--- src/rtl/command_decoder_if.sv ---
// command_decoder_if: byte stream in, decoded command out, for the SUMP command decoder
// Signals:
//   rx_data[7:0]   received byte, valid while rx_valid is high
//   rx_valid       single-cycle strobe per received byte
//   opcode[7:0]    opcode of the last completed command
//   command[31:0]  argument of the last completed command (0 for short commands)
//   cmd_recv_rx    one-cycle pulse: opcode/command hold a new command
//   busy           high while a long command is partially received
//   cmd_timeout    one-cycle pulse: partial long command discarded
// Modports: master = byte source / command consumer, slave = decoder.
interface command_decoder_if;
    logic [7:0]  rx_data;
    logic        rx_valid;
    logic [7:0]  opcode;
    logic [31:0] command;
    logic        cmd_recv_rx;
    logic        busy;
    logic        cmd_timeout;
    modport master (
        output rx_data, rx_valid,
        input  opcode, command, cmd_recv_rx, busy, cmd_timeout
    );
    modport slave (
        input  rx_data, rx_valid,
        output opcode, command, cmd_recv_rx, busy, cmd_timeout
    );
endinterface

--- src/rtl/command_decoder.sv ---
// command_decoder: assembles SUMP command bytes into an opcode and 32-bit argument
// Ports:
//   clock      system clock, rising edge
//   ext_reset  asynchronous active-high reset
//   bus        command_decoder_if.slave (rx_data/rx_valid in; opcode, command,
//              cmd_recv_rx, busy, cmd_timeout out)
// Parameter TIMEOUT_CYCLES: inter-byte timeout in cycles (>= 2), used only when
// the macro CMD_TIMEOUT_EN is defined; otherwise cmd_timeout is tied low and a
// partial long command waits indefinitely.
module command_decoder #(
    parameter int TIMEOUT_CYCLES = 100000
) (
    input logic               clock,
    input logic               ext_reset,
    command_decoder_if.slave  bus
);
    localparam logic [0:0] IDLE = 1'b0;
    localparam logic [0:0] ARGS = 1'b1;

    if (TIMEOUT_CYCLES < 2) begin : g_bad_timeout
        $error("TIMEOUT_CYCLES must be >= 2");
    end

    logic [0:0]  state;
    logic [7:0]  op_asm;
    logic [31:0] arg_asm;
    logic [1:0]  cnt;
    logic [7:0]  opcode;
    logic [31:0] command;
    logic        cmd_recv_rx;
    logic        timed_out;

`ifdef CMD_TIMEOUT_EN
    localparam int TW = $clog2(TIMEOUT_CYCLES + 1);
    localparam logic [TW-1:0] TLIM = TW'(TIMEOUT_CYCLES);
    logic [TW-1:0] tcnt;
    logic          cmd_timeout;

    // Any received byte restarts the idle count; IDLE holds it at zero.
    always_ff @(posedge clock or posedge ext_reset)
        if (ext_reset)
            tcnt <= '0;
        else
            tcnt <= (state == IDLE || bus.rx_valid || tcnt == TLIM) ? '0 : tcnt + TW'(1);

    // A byte in the terminal-count cycle wins over the timeout.
    assign timed_out = (state == ARGS) && !bus.rx_valid && (tcnt == TLIM);

    always_ff @(posedge clock or posedge ext_reset)
        if (ext_reset)
            cmd_timeout <= 1'b0;
        else
            cmd_timeout <= timed_out;

    assign bus.cmd_timeout = cmd_timeout;
`else
    assign timed_out       = 1'b0;
    assign bus.cmd_timeout = 1'b0;
`endif

    always_ff @(posedge clock or posedge ext_reset)
        if (ext_reset) begin
            state       <= IDLE;
            op_asm      <= '0;
            arg_asm     <= '0;
            cnt         <= '0;
            opcode      <= '0;
            command     <= '0;
            cmd_recv_rx <= 1'b0;
        end else begin
            cmd_recv_rx <= 1'b0;
            if (state == IDLE) begin
                if (bus.rx_valid && !bus.rx_data[7]) begin
                    opcode      <= bus.rx_data;
                    command     <= '0;
                    cmd_recv_rx <= 1'b1;
                end else if (bus.rx_valid) begin
                    op_asm  <= bus.rx_data;
                    arg_asm <= '0;
                    cnt     <= '0;
                    state   <= ARGS;
                end
            end else if (bus.rx_valid) begin
                arg_asm[{cnt, 3'b000} +: 8] <= bus.rx_data;
                cnt                         <= cnt + 2'd1;
                if (cnt == 2'd3) begin
                    opcode      <= op_asm;
                    command     <= {bus.rx_data, arg_asm[23:0]};
                    cmd_recv_rx <= 1'b1;
                    state       <= IDLE;
                end
            end else if (timed_out) begin
                op_asm  <= '0;
                arg_asm <= '0;
                cnt     <= '0;
                state   <= IDLE;
            end
        end

    assign bus.opcode      = opcode;
    assign bus.command     = command;
    assign bus.cmd_recv_rx = cmd_recv_rx;
    assign bus.busy        = (state == ARGS);
endmodule

--- src/flat_wrapper.sv ---
// flat-port wrapper written by rule: the top's interface ports become plain ports
module command_decoder_flat 
#(
    parameter int TIMEOUT_CYCLES = 100000
)
  (clock, ext_reset, bus_rx_data, bus_rx_valid, bus_opcode, bus_command, bus_cmd_recv_rx, bus_busy, bus_cmd_timeout);
  command_decoder_if bus_i ();
  input logic clock;
  input logic ext_reset;
  input wire logic [$bits(bus_i.rx_data)-1:0] bus_rx_data;
  input wire logic [$bits(bus_i.rx_valid)-1:0] bus_rx_valid;
  output wire logic [$bits(bus_i.opcode)-1:0] bus_opcode;
  output wire logic [$bits(bus_i.command)-1:0] bus_command;
  output wire logic [$bits(bus_i.cmd_recv_rx)-1:0] bus_cmd_recv_rx;
  output wire logic [$bits(bus_i.busy)-1:0] bus_busy;
  output wire logic [$bits(bus_i.cmd_timeout)-1:0] bus_cmd_timeout;
  assign bus_i.rx_data = bus_rx_data;
  assign bus_i.rx_valid = bus_rx_valid;
  assign bus_opcode = bus_i.opcode;
  assign bus_command = bus_i.command;
  assign bus_cmd_recv_rx = bus_i.cmd_recv_rx;
  assign bus_busy = bus_i.busy;
  assign bus_cmd_timeout = bus_i.cmd_timeout;
  command_decoder #(.TIMEOUT_CYCLES(TIMEOUT_CYCLES)) u_core (.clock(clock), .ext_reset(ext_reset), .bus(bus_i));
endmodule
--- config.mk ---
export PLATFORM = asap7
export DESIGN_NAME = command_decoder_flat
export DESIGN_NICKNAME = d
export VERILOG_FILES = /design/src/rtl/command_decoder_if.sv /design/src/rtl/command_decoder.sv /design/src/flat_wrapper.sv
export SDC_FILE = /design/constraint.sdc
export NUM_CORES = 1
export LEC_CHECK = 0
export ABC_AREA = 1
export BUFFER_PORTS_ARGS = -buffer_cell BUFx2_ASAP7_75t_R
export CAP_MARGIN = 20
export CORE_MARGIN = 1
export CORE_UTILIZATION = 37
export CORNER = WC
export DETAILED_ROUTE_END_ITERATION = 10
export PLACE_DENSITY = 0.59
export SLEW_MARGIN = 20
export SYNTH_ARGS = -nofsm -noshare
export SYNTH_HDL_FRONTEND = slang
export SYNTH_SLANG_ARGS = --single-unit
--- constraint.sdc ---
# times in ps, capacitances in fF
create_clock -name clock -period 930 [get_ports clock]
set_input_delay 186 -clock clock [delete_from_list [all_inputs] [get_ports clock]]
set_output_delay 186 -clock clock [all_outputs]
set_load 1 [all_outputs]
==> metrics.txt, run 1 <==
# TYPE chip_impl_metric gauge
chip_impl_metric{name="synth-seq-cells",unit=""} 76
chip_impl_metric{name="timing_max_transition_violations_final",unit=""} 0
chip_impl_metric{name="place_area",unit="um2"} 66.1
chip_impl_metric{name="sequential_cell_area",unit="um2"} 28.8
chip_impl_metric{name="detail_route.drc_violations",unit=""} 0
chip_impl_metric{name="synth_area_per_inst",unit="um2"} 0.147
chip_impl_metric{name="layout-drive-gt1-share",unit="%"} 18.4
chip_impl_info{name="criticalPathCategory",value="flip-flop to primary output"} 1
chip_impl_info{name="ctsRootBufferMaster",value="BUFx4_ASAP7_75t_R"} 1
chip_impl_info{name="startpoint_type_of_the_worst_setup_path",value="flip-flop"} 1
chip_impl_metric{name="critical-path-max-stage-delay",unit="ps"} 179
chip_impl_metric{name="antenna_cells",unit=""} 0
chip_impl_metric{name="die_area",unit="um2"} 212
chip_impl_metric{name="finalHoldViolations",unit=""} 0
chip_impl_metric{name="cap_viol_max_count",unit=""} 0
chip_impl_metric{name="multi_input_logic_area",unit="um2"} 23.1
chip_impl_metric{name="part_of_the_yosys_area_used_for_sequential_elements",unit="%"} 49.2
chip_impl_metric{name="numPortBuffers",unit=""} 52
chip_impl_metric{name="ctsHoldBuffers",unit=""} 0
chip_impl_metric{name="clk_pin_slew_worst_paths",unit="ps"} 33
chip_impl_info{name="worstPathCellList",value="INVx2 > BUFx2"} 1
chip_impl_metric{name="finalWirelength",unit="mm"} 1.09
chip_impl_metric{name="cts-htree-levels",unit=""} 3
chip_impl_metric{name="timing.clock.skew",unit="ps"} 6.49
chip_impl_info{name="critPathCaptureType",value="primary output"} 1
chip_impl_metric{name="finish.net_count",unit=""} 533
chip_impl_metric{name="totalNegativeSetupSlack",unit="ps"} 0
chip_impl_metric{name="dp_hpwl",unit="um"} 778
chip_impl_metric{name="timing.critical_path.fanout_max",unit=""} 18
chip_impl_metric{name="clockBufferDepth",unit=""} 2
chip_impl_metric{name="clock_sinks",unit=""} 76
chip_impl_metric{name="fin_crit",unit="ps"} 634
chip_impl_metric{name="power.leakage",unit="nW"} 637
chip_impl_metric{name="area_delta_synth_final",unit="%"} 18.0
chip_impl_metric{name="setup_viol_count_final",unit=""} 0
chip_impl_metric{name="global_route.overflow_total",unit=""} 0
chip_impl_metric{name="cp.buffers_inverters",unit=""} 2
chip_impl_metric{name="grt_start_max_net_pins",unit=""} 50
chip_impl_metric{name="clk_latency",unit="ps"} 93
chip_impl_metric{name="synthAdderAreaFrac",unit="%"} 0
chip_impl_metric{name="routed_wire_length_on_m3",unit="um"} 523
chip_impl_metric{name="die-width",unit="um"} 14.6
chip_impl_metric{name="routed-via-count",unit=""} 3772
chip_impl_metric{name="vdd_drop_max",unit="mV"} 1.59
chip_impl_info{name="cts_tree",value="built"} 1
chip_impl_metric{name="worst-endpoint-required",unit="ps"} 744
chip_impl_info{name="min-delay-path-class",value="flip-flop to flip-flop"} 1
chip_impl_metric{name="number_of_buffers_created_by_cts",unit=""} 9
chip_impl_metric{name="routed-wl-m4",unit="um"} 78
chip_impl_metric{name="antenna_left",unit=""} 0
chip_impl_info{name="status",value="complete, no violations"} 1
chip_impl_metric{name="place.gp.congestion",unit=""} 0.544
chip_impl_metric{name="row_count",unit=""} 46
chip_impl_metric{name="max_freq",unit="GHz"} 1.58
chip_impl_metric{name="synthCells",unit=""} 397
chip_impl_metric{name="grt_pass1_wl",unit="mm"} 1.79
chip_impl_metric{name="drt-wirelength-per-cell",unit="um"} 1.77
chip_impl_metric{name="synth-compound-area-share",unit="%"} 29.9
chip_impl_metric{name="drt_first_iter_violations",unit=""} 92
chip_impl_metric{name="tightest_slew",unit="ps"} 233
chip_impl_metric{name="core_area",unit="um2"} 156
chip_impl_metric{name="netlist-cell-type-count",unit=""} 23
chip_impl_metric{name="power.density",unit="nW/um2"} 5610
chip_impl_metric{name="die_y",unit="um"} 14.6
chip_impl_metric{name="worstPathArrival",unit="ps"} 448
chip_impl_metric{name="layout_worst_path_cycle_share",unit="%"} 68.2
chip_impl_metric{name="yosys.area_share.simple",unit="%"} 9.59
chip_impl_info{name="crit_family",value="flip-flops"} 1
chip_impl_metric{name="yosys_warnings",unit=""} 1
chip_impl_info{name="main_combinational_cell_family_by_area_after_synthesis",value="compound AO/OA/AOI/OAI gates"} 1
chip_impl_metric{name="n_fill_cell",unit=""} 819
chip_impl_metric{name="synth_xor_area_share",unit="%"} 0
chip_impl_metric{name="io_pins",unit=""} 54
chip_impl_metric{name="grt_pass1_vias",unit=""} 3480
chip_impl_metric{name="post_synth_instance_area",unit="um2"} 58.5
chip_impl_metric{name="post_cts.repair.setup_buffers",unit=""} 0
chip_impl_metric{name="floorplan.initialDensity",unit="%"} 37.6
chip_impl_metric{name="maxSlewHeadroom",unit="%"} 27.3
chip_impl_metric{name="total_routing_usage_gr",unit="%"} 6.72
chip_impl_metric{name="finish.instance_area",unit="um2"} 69.0
chip_impl_metric{name="post_cts.resized_instances",unit=""} 0
chip_impl_metric{name="detail_route.first_pass.iterations",unit=""} 2
chip_impl_metric{name="vias_per_cell",unit=""} 6.09
chip_impl_info{name="unrepaired_setup_endpoints_after_global_routing",value="false"} 1
chip_impl_info{name="critical-path-slowest-cell",value="DFFASRHQNx1_ASAP7_75t_R"} 1
chip_impl_metric{name="wl_m2",unit="um"} 452
## flip-flops by register name, indices dropped and copies added (netlist names)
register                flops
u_core.bus.command         32
u_core.arg_asm             24
u_core.bus.opcode           8
u_core.op_asm               8
u_core.cnt                  2
u_core.bus.busy             1
u_core.bus.cmd_recv_rx      1
## cell type report
| class | instances | area share (%) |
|---|---|---|
| Timing Repair Buffer | 64 | 8.00 |
| Multi-Input combinational cell | 214 | 33.5 |
| Inverter | 80 | 5.22 |
| Tap cell | 92 | 3.89 |
| Tie cell | 77 | 4.88 |
| Clock inverter | 2 | 0.211 |
| Sequential cell | 76 | 41.7 |
| Clock buffer | 14 | 2.58 |
## kinds of logic (layout without fill, tap and decap cells)
logic type | after synthesis | after routing
buf+inv | 105 | 160
flops | 76 | 76
compound gates | 152 | 152
simple gates | 62 | 62
other cells | 2 | 77
## per-layer routing
metal,global-route usage [%],part of all wire (%),vias to the layer above
M2,15.7,41,2145
M3,12.8,48,168
M1,-,-,1414
M6,0,0,0
M7,0,0,-
M4,2.04,7.1,45
M5,2.46,3.6,0
## worst reg2reg max path, stage by stage (launching register included)
cell,delay (ps)
DFFASRHQNx1_ASAP7_75t_R,179
INVx2_ASAP7_75t_R,110
OAI21x1_ASAP7_75t_R,118
BUFx2_ASAP7_75t_R,109
NOR2x1_ASAP7_75t_R,47
AOI21x1_ASAP7_75t_R,24
## placed cells by master (no fill, tap or decap), types with 2 or more instances in the layout
master                     n
NOR2x1_ASAP7_75t_R        13
AO21x1_ASAP7_75t_R         7
AND2x2_ASAP7_75t_R         9
DFFASRHQNx1_ASAP7_75t_R   76
INVx3_ASAP7_75t_R          5
BUFx10_ASAP7_75t_R         3
NAND2x1_ASAP7_75t_R       35
TIEHIx1_ASAP7_75t_R       76
OAI21x1_ASAP7_75t_R      137
BUFx4f_ASAP7_75t_R         2
BUFx12_ASAP7_75t_R         2
BUFx3_ASAP7_75t_R          2
BUFx12f_ASAP7_75t_R        2
BUFx4_ASAP7_75t_R          9
INVx1_ASAP7_75t_R         76
BUFx2_ASAP7_75t_R         56
AOI21x1_ASAP7_75t_R        7
## Yosys cell counts
cell type | number | area share, %
AND2x2_ASAP7_75t_R | 9 | 1.3
AND3x1_ASAP7_75t_R | 1 | 0.15
AO21x1_ASAP7_75t_R | 7 | 1.0
AOI21x1_ASAP7_75t_R | 7 | 1.4
BUFx12f_ASAP7_75t_R | 1 | 0.45
BUFx2_ASAP7_75t_R | 7 | 0.87
BUFx3_ASAP7_75t_R | 4 | 0.60
BUFx4f_ASAP7_75t_R | 3 | 0.60
BUFx6f_ASAP7_75t_R | 10 | 2.5
DFFASRHQNx1_ASAP7_75t_R | 76 | 49
INVx1_ASAP7_75t_R | 77 | 5.8
INVx2_ASAP7_75t_R | 1 | 0.10
INVx3_ASAP7_75t_R | 2 | 0.25
NAND2x1_ASAP7_75t_R | 35 | 5.2
NAND2x2_ASAP7_75t_R | 1 | 0.25
NAND3x1_ASAP7_75t_R | 1 | 0.27
NOR2x1_ASAP7_75t_R | 13 | 1.9
NOR2x2_ASAP7_75t_R | 1 | 0.25
OA21x2_ASAP7_75t_R | 1 | 0.17
OAI21x1_ASAP7_75t_R | 137 | 27
OR2x2_ASAP7_75t_R | 1 | 0.15
TIEHIx1_ASAP7_75t_R | 1 | 0.075
TIELOx1_ASAP7_75t_R | 1 | 0.075
## report_power, final
part	switching [mW]	total, mW	internal [mW]
sequential	0.0169	0.137	0.120
combinational	0.128	0.196	0.0679
clock	0.0257	0.0542	0.0285
total	0.170	0.387	0.216
## path summary, 6_finish.rpt
kind                                         startpoint                            endpoint  slack [ps]  depth (start not counted)
min                        u_core.op_asm[7]$_DFFE_PP0P_        u_core.op_asm[7]$_DFFE_PP0P_          80                          1
max                           u_core.bus.busy$_DFF_PP0_                            bus_busy         296                          2
max in group asynchronous                     ext_reset  u_core.bus.command[26]$_DFFE_PP0P_         643                          4
max reg2reg                   u_core.bus.busy$_DFF_PP0_           u_core.cnt[1]$_DFFE_PP0P_         312                          5
min in group asynchronous                     ext_reset    u_core.bus.opcode[3]$_DFFE_PP0P_         102                          2
min reg2reg                u_core.op_asm[7]$_DFFE_PP0P_        u_core.op_asm[7]$_DFFE_PP0P_          80                          1
## stage by stage
step                      hold WS, ps  std cells  setup WS (ps)  util (%)  power [mW]
final                            79.9        619            296      44.4       0.387
after global routing             84.3        619            265      44.4       0.407
after CTS                        79.3        615            289      43.7       0.387
after detailed placement         79.7        599            314      42.5       0.334
after global placement           80.2        597            327      42.3       0.330
after floorplan                  77.1        472            395         -       0.304
(Power assumes the default switching activity.)
==> run 2: changes to the inputs <==
==> constraint.sdc (replaced) <==
# times in ps, capacitances in fF
create_clock -name clock -period 610 [get_ports clock]
set_input_delay 122 -clock clock [delete_from_list [all_inputs] [get_ports clock]]
set_output_delay 122 -clock clock [all_outputs]
set_load 1 [all_outputs]
==> metrics.txt, run 2 (same netlist as run 1, synthesis figures left out) <==
# TYPE chip_impl_metric gauge
chip_impl_metric{name="io_pins",unit=""} 54
chip_impl_metric{name="fin_crit",unit="ps"} 491
chip_impl_info{name="critPathCaptureType",value="primary output"} 1
chip_impl_metric{name="ctsHoldBuffers",unit=""} 0
chip_impl_info{name="unrepaired_setup_endpoints_after_global_routing",value="false"} 1
chip_impl_info{name="startpoint_type_of_the_worst_setup_path",value="flip-flop"} 1
chip_impl_metric{name="timing_max_transition_violations_final",unit=""} 0
chip_impl_metric{name="worst-endpoint-required",unit="ps"} 488
chip_impl_metric{name="timing.final.ws_setup",unit="ps"} 119
chip_impl_metric{name="layout_worst_path_cycle_share",unit="%"} 80.4
chip_impl_metric{name="post_cts.resized_instances",unit=""} 0
chip_impl_info{name="regMostFlops",value="u_core.bus.command"} 1
chip_impl_info{name="criticalPathCategory",value="flip-flop to primary output"} 1
chip_impl_metric{name="vias_per_cell",unit=""} 6.07
chip_impl_info{name="critical-path-slowest-cell",value="DFFASRHQNx1_ASAP7_75t_R"} 1
chip_impl_metric{name="antenna_left",unit=""} 0
chip_impl_metric{name="drt-wirelength-per-cell",unit="um"} 1.79
chip_impl_metric{name="place.gp.congestion",unit=""} 0.533
chip_impl_metric{name="vdd_drop_max",unit="mV"} 2.47
chip_impl_info{name="worstPathCellList",value="INVx2 > BUFx2"} 1
chip_impl_metric{name="setup_viol_count_final",unit=""} 0
chip_impl_metric{name="finish.instance_area",unit="um2"} 68.5
chip_impl_metric{name="total_routing_usage_gr",unit="%"} 6.72
chip_impl_info{name="status",value="complete, no violations"} 1
chip_impl_metric{name="post_cts.repair.setup_buffers",unit=""} 0
chip_impl_metric{name="tightest_slew",unit="ps"} 226
chip_impl_metric{name="number_of_buffers_created_by_cts",unit=""} 9
chip_impl_metric{name="global_route.overflow_total",unit=""} 0
chip_impl_metric{name="critical-path-max-stage-delay",unit="ps"} 138
chip_impl_metric{name="antenna_cells",unit=""} 0
chip_impl_metric{name="place_area",unit="um2"} 66.2
chip_impl_metric{name="clk_latency",unit="ps"} 94
chip_impl_metric{name="die-width",unit="um"} 14.6
chip_impl_metric{name="clk_pin_slew_worst_paths",unit="ps"} 35
chip_impl_metric{name="dp_hpwl",unit="um"} 783
chip_impl_metric{name="finalWirelength",unit="mm"} 1.11
chip_impl_info{name="mostFrequentLayoutCells",value="137 x OAI21x1_ASAP7_75t_R, 76 x INVx1_ASAP7_75t_R, 76 x DFFASRHQNx1_ASAP7_75t_R, 76 x TIEHIx1_ASAP7_75t_R, 58 x BUFx2_ASAP7_75t_R"} 1
chip_impl_metric{name="clockBufferDepth",unit=""} 2
chip_impl_info{name="largest_registers",value="u_core.bus.command: 32 flops, u_core.arg_asm: 24 flops"} 1
chip_impl_metric{name="timing.critical_path.fanout_max",unit=""} 17
chip_impl_metric{name="layout-drive-gt1-share",unit="%"} 18.4
chip_impl_metric{name="floorplan.initialDensity",unit="%"} 37.6
chip_impl_metric{name="max_freq",unit="GHz"} 2.04
chip_impl_metric{name="cp.buffers_inverters",unit=""} 2
chip_impl_metric{name="place_worst_setup_slack",unit="ps"} 166
chip_impl_info{name="layout.cells.most_common",value="OAI21x1_ASAP7_75t_R"} 1
chip_impl_metric{name="detail_route.first_pass.iterations",unit=""} 4
chip_impl_metric{name="worstPathArrival",unit="ps"} 369
chip_impl_metric{name="flip_flop_count_of_the_largest_register_after_layout",unit=""} 32
chip_impl_metric{name="cts-htree-levels",unit=""} 3
chip_impl_metric{name="clock_sinks",unit=""} 76
chip_impl_metric{name="area_delta_synth_final",unit="%"} 17.0
chip_impl_metric{name="numPortBuffers",unit=""} 52
chip_impl_metric{name="totalNegativeSetupSlack",unit="ps"} 0
chip_impl_metric{name="core_area",unit="um2"} 156
chip_impl_info{name="cts_tree",value="built"} 1
chip_impl_metric{name="power.density",unit="nW/um2"} 8530
chip_impl_metric{name="detail_route.drc_violations",unit=""} 0
chip_impl_info{name="crit_family",value="flip-flops"} 1
chip_impl_metric{name="routed-via-count",unit=""} 3759
chip_impl_metric{name="row_count",unit=""} 46
chip_impl_info{name="min-delay-path-class",value="input pin to flip-flop"} 1
chip_impl_metric{name="die_area",unit="um2"} 212
chip_impl_metric{name="numPlacedInstances",unit=""} 601
chip_impl_metric{name="timing.clock.skew",unit="ps"} 6.03
chip_impl_metric{name="cap_viol_max_count",unit=""} 0
chip_impl_metric{name="power.leakage",unit="nW"} 626
chip_impl_metric{name="maxSlewHeadroom",unit="%"} 29.3
chip_impl_metric{name="final_cells",unit=""} 619
chip_impl_info{name="ctsRootBufferMaster",value="BUFx4_ASAP7_75t_R"} 1
chip_impl_metric{name="finish.net_count",unit=""} 533
chip_impl_metric{name="drt_first_iter_violations",unit=""} 100
chip_impl_metric{name="grt_pass1_vias",unit=""} 3392
chip_impl_metric{name="total_power",unit="uW"} 584
chip_impl_metric{name="grt_pass1_wl",unit="mm"} 1.79
chip_impl_metric{name="grt_start_max_net_pins",unit=""} 47
chip_impl_metric{name="die_y",unit="um"} 14.6
chip_impl_metric{name="finalHoldViolations",unit=""} 0
-- run 2: worst paths after layout --
check | start | to | slack (ps) | cells after the start
hold reg to reg | u_core.op_asm[0]$_DFFE_PP0P_ | u_core.op_asm[0]$_DFFE_PP0P_ | 81 | 1
min in group asynchronous | ext_reset | u_core.bus.opcode[4]$_DFFE_PP0P_ | 70 | 2
max in group asynchronous | ext_reset | u_core.bus.cmd_recv_rx$_DFF_PP0_ | 363 | 3
hold / removal | bus_rx_data[5] | u_core.op_asm[5]$_DFFE_PP0P_ | 63 | 3
setup reg to reg | u_core.bus.busy$_DFF_PP0_ | u_core.bus.opcode[6]$_DFFE_PP0P_ | 158 | 5
setup / recovery | u_core.bus.busy$_DFF_PP0_ | bus_busy | 119 | 2
-- run 2: cell type report --
class	count	area, um2
Clock inverter	2	0.146
Timing Repair Buffer	64	4.90
Tap cell	92	2.68
Tie cell	77	3.37
Inverter	80	3.60
Multi-Input combinational cell	214	23.1
Clock buffer	14	1.85
Sequential cell	76	28.8
Fill cell	838	87.1
-- run 2: worst min-delay path, stage by stage --
cell and delay (ps):
BUFx2_ASAP7_75t_R 28, NAND2x1_ASAP7_75t_R 20, OAI21x1_ASAP7_75t_R 12
-- run 2: layer usage --
layer / part of all wire [%] / GRT usage (%) / wire [um]
M6: 0 / 0 / 0
M5: 3.4 / 2.61 / 38
M7: 0 / 0 / 0
M4: 8.8 / 2.02 / 97
M3: 49 / 12.7 / 536
M2: 39 / 15.8 / 433
-- run 2: stage by stage --
stage	utilization (%)	hold WS (ps)
2_1_floorplan	-	77.1
3_3_place_gp	42.6	81.2
3_5_place_dp	42.6	81.2
4_1_cts	43.8	60.7
5_1_grt	44.0	57.4
6_report	44.0	62.9
-- run 2: where the power goes --
group	total, mW	switching [mW]	internal (mW)
Clock	0.0846	0.0392	0.0454
Sequential	0.206	0.0230	0.182
Combinational	0.294	0.197	0.0967
Total	0.584	0.259	0.325
==> run 3: changes to the inputs <==
--- a/config.mk
+++ b/config.mk
@@ -12,7 +12,7 @@
 export CORE_UTILIZATION = 37
 export CORNER = WC
 export DETAILED_ROUTE_END_ITERATION = 10
-export PLACE_DENSITY = 0.59
+export PLACE_DENSITY = 0.61
 export SLEW_MARGIN = 20
 export SYNTH_ARGS = -nofsm -noshare
 export SYNTH_HDL_FRONTEND = slang
==> constraint.sdc (replaced) <==
# times in ps, capacitances in fF
create_clock -name clock -period 400 [get_ports clock]
set_input_delay 80 -clock clock [delete_from_list [all_inputs] [get_ports clock]]
set_output_delay 80 -clock clock [all_outputs]
set_load 1 [all_outputs]
==> metrics.txt, run 3 (same netlist as run 1, synthesis figures left out) <==
# TYPE chip_impl_metric gauge
chip_impl_metric{name="timing.final.ws_setup",unit="ps"} 21.4
chip_impl_metric{name="drt_first_iter_violations",unit=""} 74
chip_impl_info{name="mostFrequentLayoutCells",value="137 x OAI21x1_ASAP7_75t_R, 76 x INVx1_ASAP7_75t_R, 76 x DFFASRHQNx1_ASAP7_75t_R, 76 x TIEHIx1_ASAP7_75t_R, 61 x BUFx2_ASAP7_75t_R"} 1
chip_impl_metric{name="cts-htree-levels",unit=""} 3
chip_impl_metric{name="global_routing_m4_resource_utilization",unit="%"} 2.19
chip_impl_info{name="layout.cells.most_common",value="OAI21x1_ASAP7_75t_R"} 1
chip_impl_metric{name="tightest_slew",unit="ps"} 171
chip_impl_metric{name="numPortBuffers",unit=""} 52
chip_impl_metric{name="ctsHoldBuffers",unit=""} 0
chip_impl_info{name="worstPathCellList",value="INVx2 > BUFx12f > BUFx2"} 1
chip_impl_metric{name="die_y",unit="um"} 14.6
chip_impl_info{name="criticalPathCategory",value="flip-flop to primary output"} 1
chip_impl_info{name="critical_path.reg2reg.startpoint",value="u_core.bus.busy$_DFF_PP0_"} 1
chip_impl_metric{name="area_delta_synth_final",unit="%"} 18.1
chip_impl_metric{name="max_freq",unit="GHz"} 2.64
chip_impl_metric{name="detail_route.drc_violations",unit=""} 0
chip_impl_metric{name="maxSlewHeadroom",unit="%"} 46.7
chip_impl_metric{name="core_area",unit="um2"} 156
chip_impl_metric{name="row_count",unit=""} 46
chip_impl_info{name="critical-path-slowest-cell",value="DFFASRHQNx1_ASAP7_75t_R"} 1
chip_impl_metric{name="detail_route.first_pass.iterations",unit=""} 2
chip_impl_metric{name="post-route-util",unit="%"} 44.4
chip_impl_metric{name="grt_start_max_net_pins",unit=""} 35
chip_impl_info{name="hold_path_startpoint",value="bus_rx_data[4]"} 1
chip_impl_metric{name="die-width",unit="um"} 14.6
chip_impl_metric{name="antenna_left",unit=""} 0
chip_impl_metric{name="place.gp.congestion",unit=""} 0.552
chip_impl_metric{name="setup_viol_count_final",unit=""} 0
chip_impl_info{name="min-delay-path-class",value="input pin to flip-flop"} 1
chip_impl_info{name="regMostFlops",value="u_core.bus.command"} 1
chip_impl_metric{name="n_fill_cell",unit=""} 829
chip_impl_metric{name="routed-via-count",unit=""} 3768
chip_impl_metric{name="clk_pin_slew_worst_paths",unit="ps"} 35
chip_impl_metric{name="timing_max_transition_violations_final",unit=""} 0
chip_impl_info{name="unrepaired_setup_endpoints_after_global_routing",value="false"} 1
chip_impl_metric{name="fin_crit",unit="ps"} 379
chip_impl_metric{name="worst-endpoint-required",unit="ps"} 320
chip_impl_metric{name="global_route.overflow_total",unit=""} 0
chip_impl_metric{name="layout-drive-gt1-share",unit="%"} 19.3
chip_impl_metric{name="totalNegativeSetupSlack",unit="ps"} 0
chip_impl_metric{name="layout_worst_path_cycle_share",unit="%"} 94.6
chip_impl_metric{name="clk_latency",unit="ps"} 92
chip_impl_metric{name="total_routing_usage_gr",unit="%"} 6.88
chip_impl_metric{name="finalWirelength",unit="mm"} 1.12
chip_impl_metric{name="finalHoldViolations",unit=""} 0
chip_impl_metric{name="power.density",unit="nW/um2"} 13000
chip_impl_info{name="ctsRootBufferMaster",value="BUFx4_ASAP7_75t_R"} 1
chip_impl_metric{name="finish.net_count",unit=""} 539
chip_impl_metric{name="timing.clock.skew",unit="ps"} 5.84
chip_impl_metric{name="critical-path-max-stage-delay",unit="ps"} 102
chip_impl_metric{name="total_power",unit="uW"} 897
chip_impl_metric{name="vias_per_cell",unit=""} 6.03
chip_impl_metric{name="number_of_buffers_created_by_cts",unit=""} 9
chip_impl_info{name="largest_registers",value="u_core.bus.command: 32 flops, u_core.arg_asm: 24 flops"} 1
chip_impl_metric{name="grt_pass1_wl",unit="mm"} 1.82
chip_impl_metric{name="antenna_cells",unit=""} 0
chip_impl_info{name="gr-max-usage-layer",value="M2"} 1
chip_impl_info{name="status",value="complete, no violations"} 1
chip_impl_info{name="cts_tree",value="built"} 1
chip_impl_metric{name="gr-usage-m2",unit="%"} 15.3
chip_impl_metric{name="place_worst_setup_slack",unit="ps"} 30.7
chip_impl_info{name="setup.worst_path.start",value="u_core.bus.busy$_DFF_PP0_"} 1
chip_impl_metric{name="grt_pass1_vias",unit=""} 3516
chip_impl_metric{name="grtUsagem3",unit="%"} 13.7
chip_impl_metric{name="cp.buffers_inverters",unit=""} 3
chip_impl_metric{name="clockBufferDepth",unit=""} 2
chip_impl_metric{name="final_cells",unit=""} 625
chip_impl_metric{name="floorplan.initialDensity",unit="%"} 37.6
chip_impl_metric{name="clock_sinks",unit=""} 76
chip_impl_info{name="critPathCaptureType",value="primary output"} 1
chip_impl_metric{name="power.leakage",unit="nW"} 635
chip_impl_metric{name="die_area",unit="um2"} 212
chip_impl_metric{name="place_area",unit="um2"} 67.0
chip_impl_metric{name="timing.critical_path.fanout_max",unit=""} 12
chip_impl_metric{name="dp_hpwl",unit="um"} 802
chip_impl_metric{name="cap_viol_max_count",unit=""} 0
chip_impl_metric{name="drt-wirelength-per-cell",unit="um"} 1.80
chip_impl_metric{name="io_pins",unit=""} 54
chip_impl_metric{name="flip_flop_count_of_the_largest_register_after_layout",unit=""} 32
chip_impl_metric{name="numPlacedInstances",unit=""} 607
chip_impl_metric{name="worstPathArrival",unit="ps"} 299
chip_impl_metric{name="final.hold.worst_slack",unit="ps"} 21.7
chip_impl_metric{name="vdd_drop_max",unit="mV"} 3.28
chip_impl_info{name="startpoint_type_of_the_worst_setup_path",value="flip-flop"} 1
chip_impl_info{name="crit_family",value="flip-flops"} 1
chip_impl_metric{name="finish.instance_area",unit="um2"} 69.1
[run 3: cell count changes in the layout (fill, tap and decap cells not counted)]
cell	delta
BUFx5_ASAP7_75t_R	+3
BUFx4_ASAP7_75t_R	+1
BUFx6f_ASAP7_75t_R	+1
BUFx8_ASAP7_75t_R	-2
BUFx3_ASAP7_75t_R	+2
BUFx12f_ASAP7_75t_R	+1
BUFx4f_ASAP7_75t_R	-1
BUFx2_ASAP7_75t_R	+3
INVx3_ASAP7_75t_R	-2
[run 3: layout make-up]
class | instances | area, um2 | area share (%)
timing repair buffer | 70 | 5.74 | 8.31
inverter | 80 | 3.60 | 5.21
tie | 77 | 3.37 | 4.87
clock buffer | 16 | 1.79 | 2.59
tap | 92 | 2.68 | 3.88
multi-input combinational | 214 | 23.1 | 33.5
sequential | 76 | 28.8 | 41.7
[run 3: power breakdown]
part	internal [mW]	switching, mW
clock network	0.0620	0.0572
logic	0.160	0.306
registers	0.278	0.0323
total	0.501	0.395
[run 3: worst reg2reg max path, delay by kind of cell (launching register included)]
kind | cells | stage delay (ps)
AO/OA/AOI/OAI | 2 | 47
AND/OR/NAND/NOR | 1 | 45
buffers and inverters | 3 | 159
flip-flops | 1 | 96
[run 3: repair_timing]
| action | 4_1_cts | 5_1_grt |
|---|---|---|
| cloned | 0 | 1 |
| setup buffers | 1 | 0 |
| gates resized for setup | 3 | 0 |
| setup endpoints to repair | 1 | 1 |
[run 3: worst paths after layout]
kind | endpoint | slack (ps) | depth (start not counted)
worst max register to register | u_core.bus.command[23]$_DFFE_PP0P_ | 27 | 6
worst max-delay path | bus_busy | 21 | 3
worst min register to register | u_core.op_asm[7]$_DFFE_PP0P_ | 82 | 1
min in group asynchronous | u_core.bus.opcode[1]$_DFFE_PP0P_ | 22 | 2
max in group asynchronous | u_core.bus.command[14]$_DFFE_PP0P_ | 241 | 3
worst min-delay path | u_core.op_asm[4]$_DFFE_PP0P_ | 22 | 3
[run 3: metal layers]
metal	up-vias	routed length, um
M1	1426	-
M3	152	556
M2	2143	444
M6	0	0
M4	47	82
M7	-	0
M5	0	41
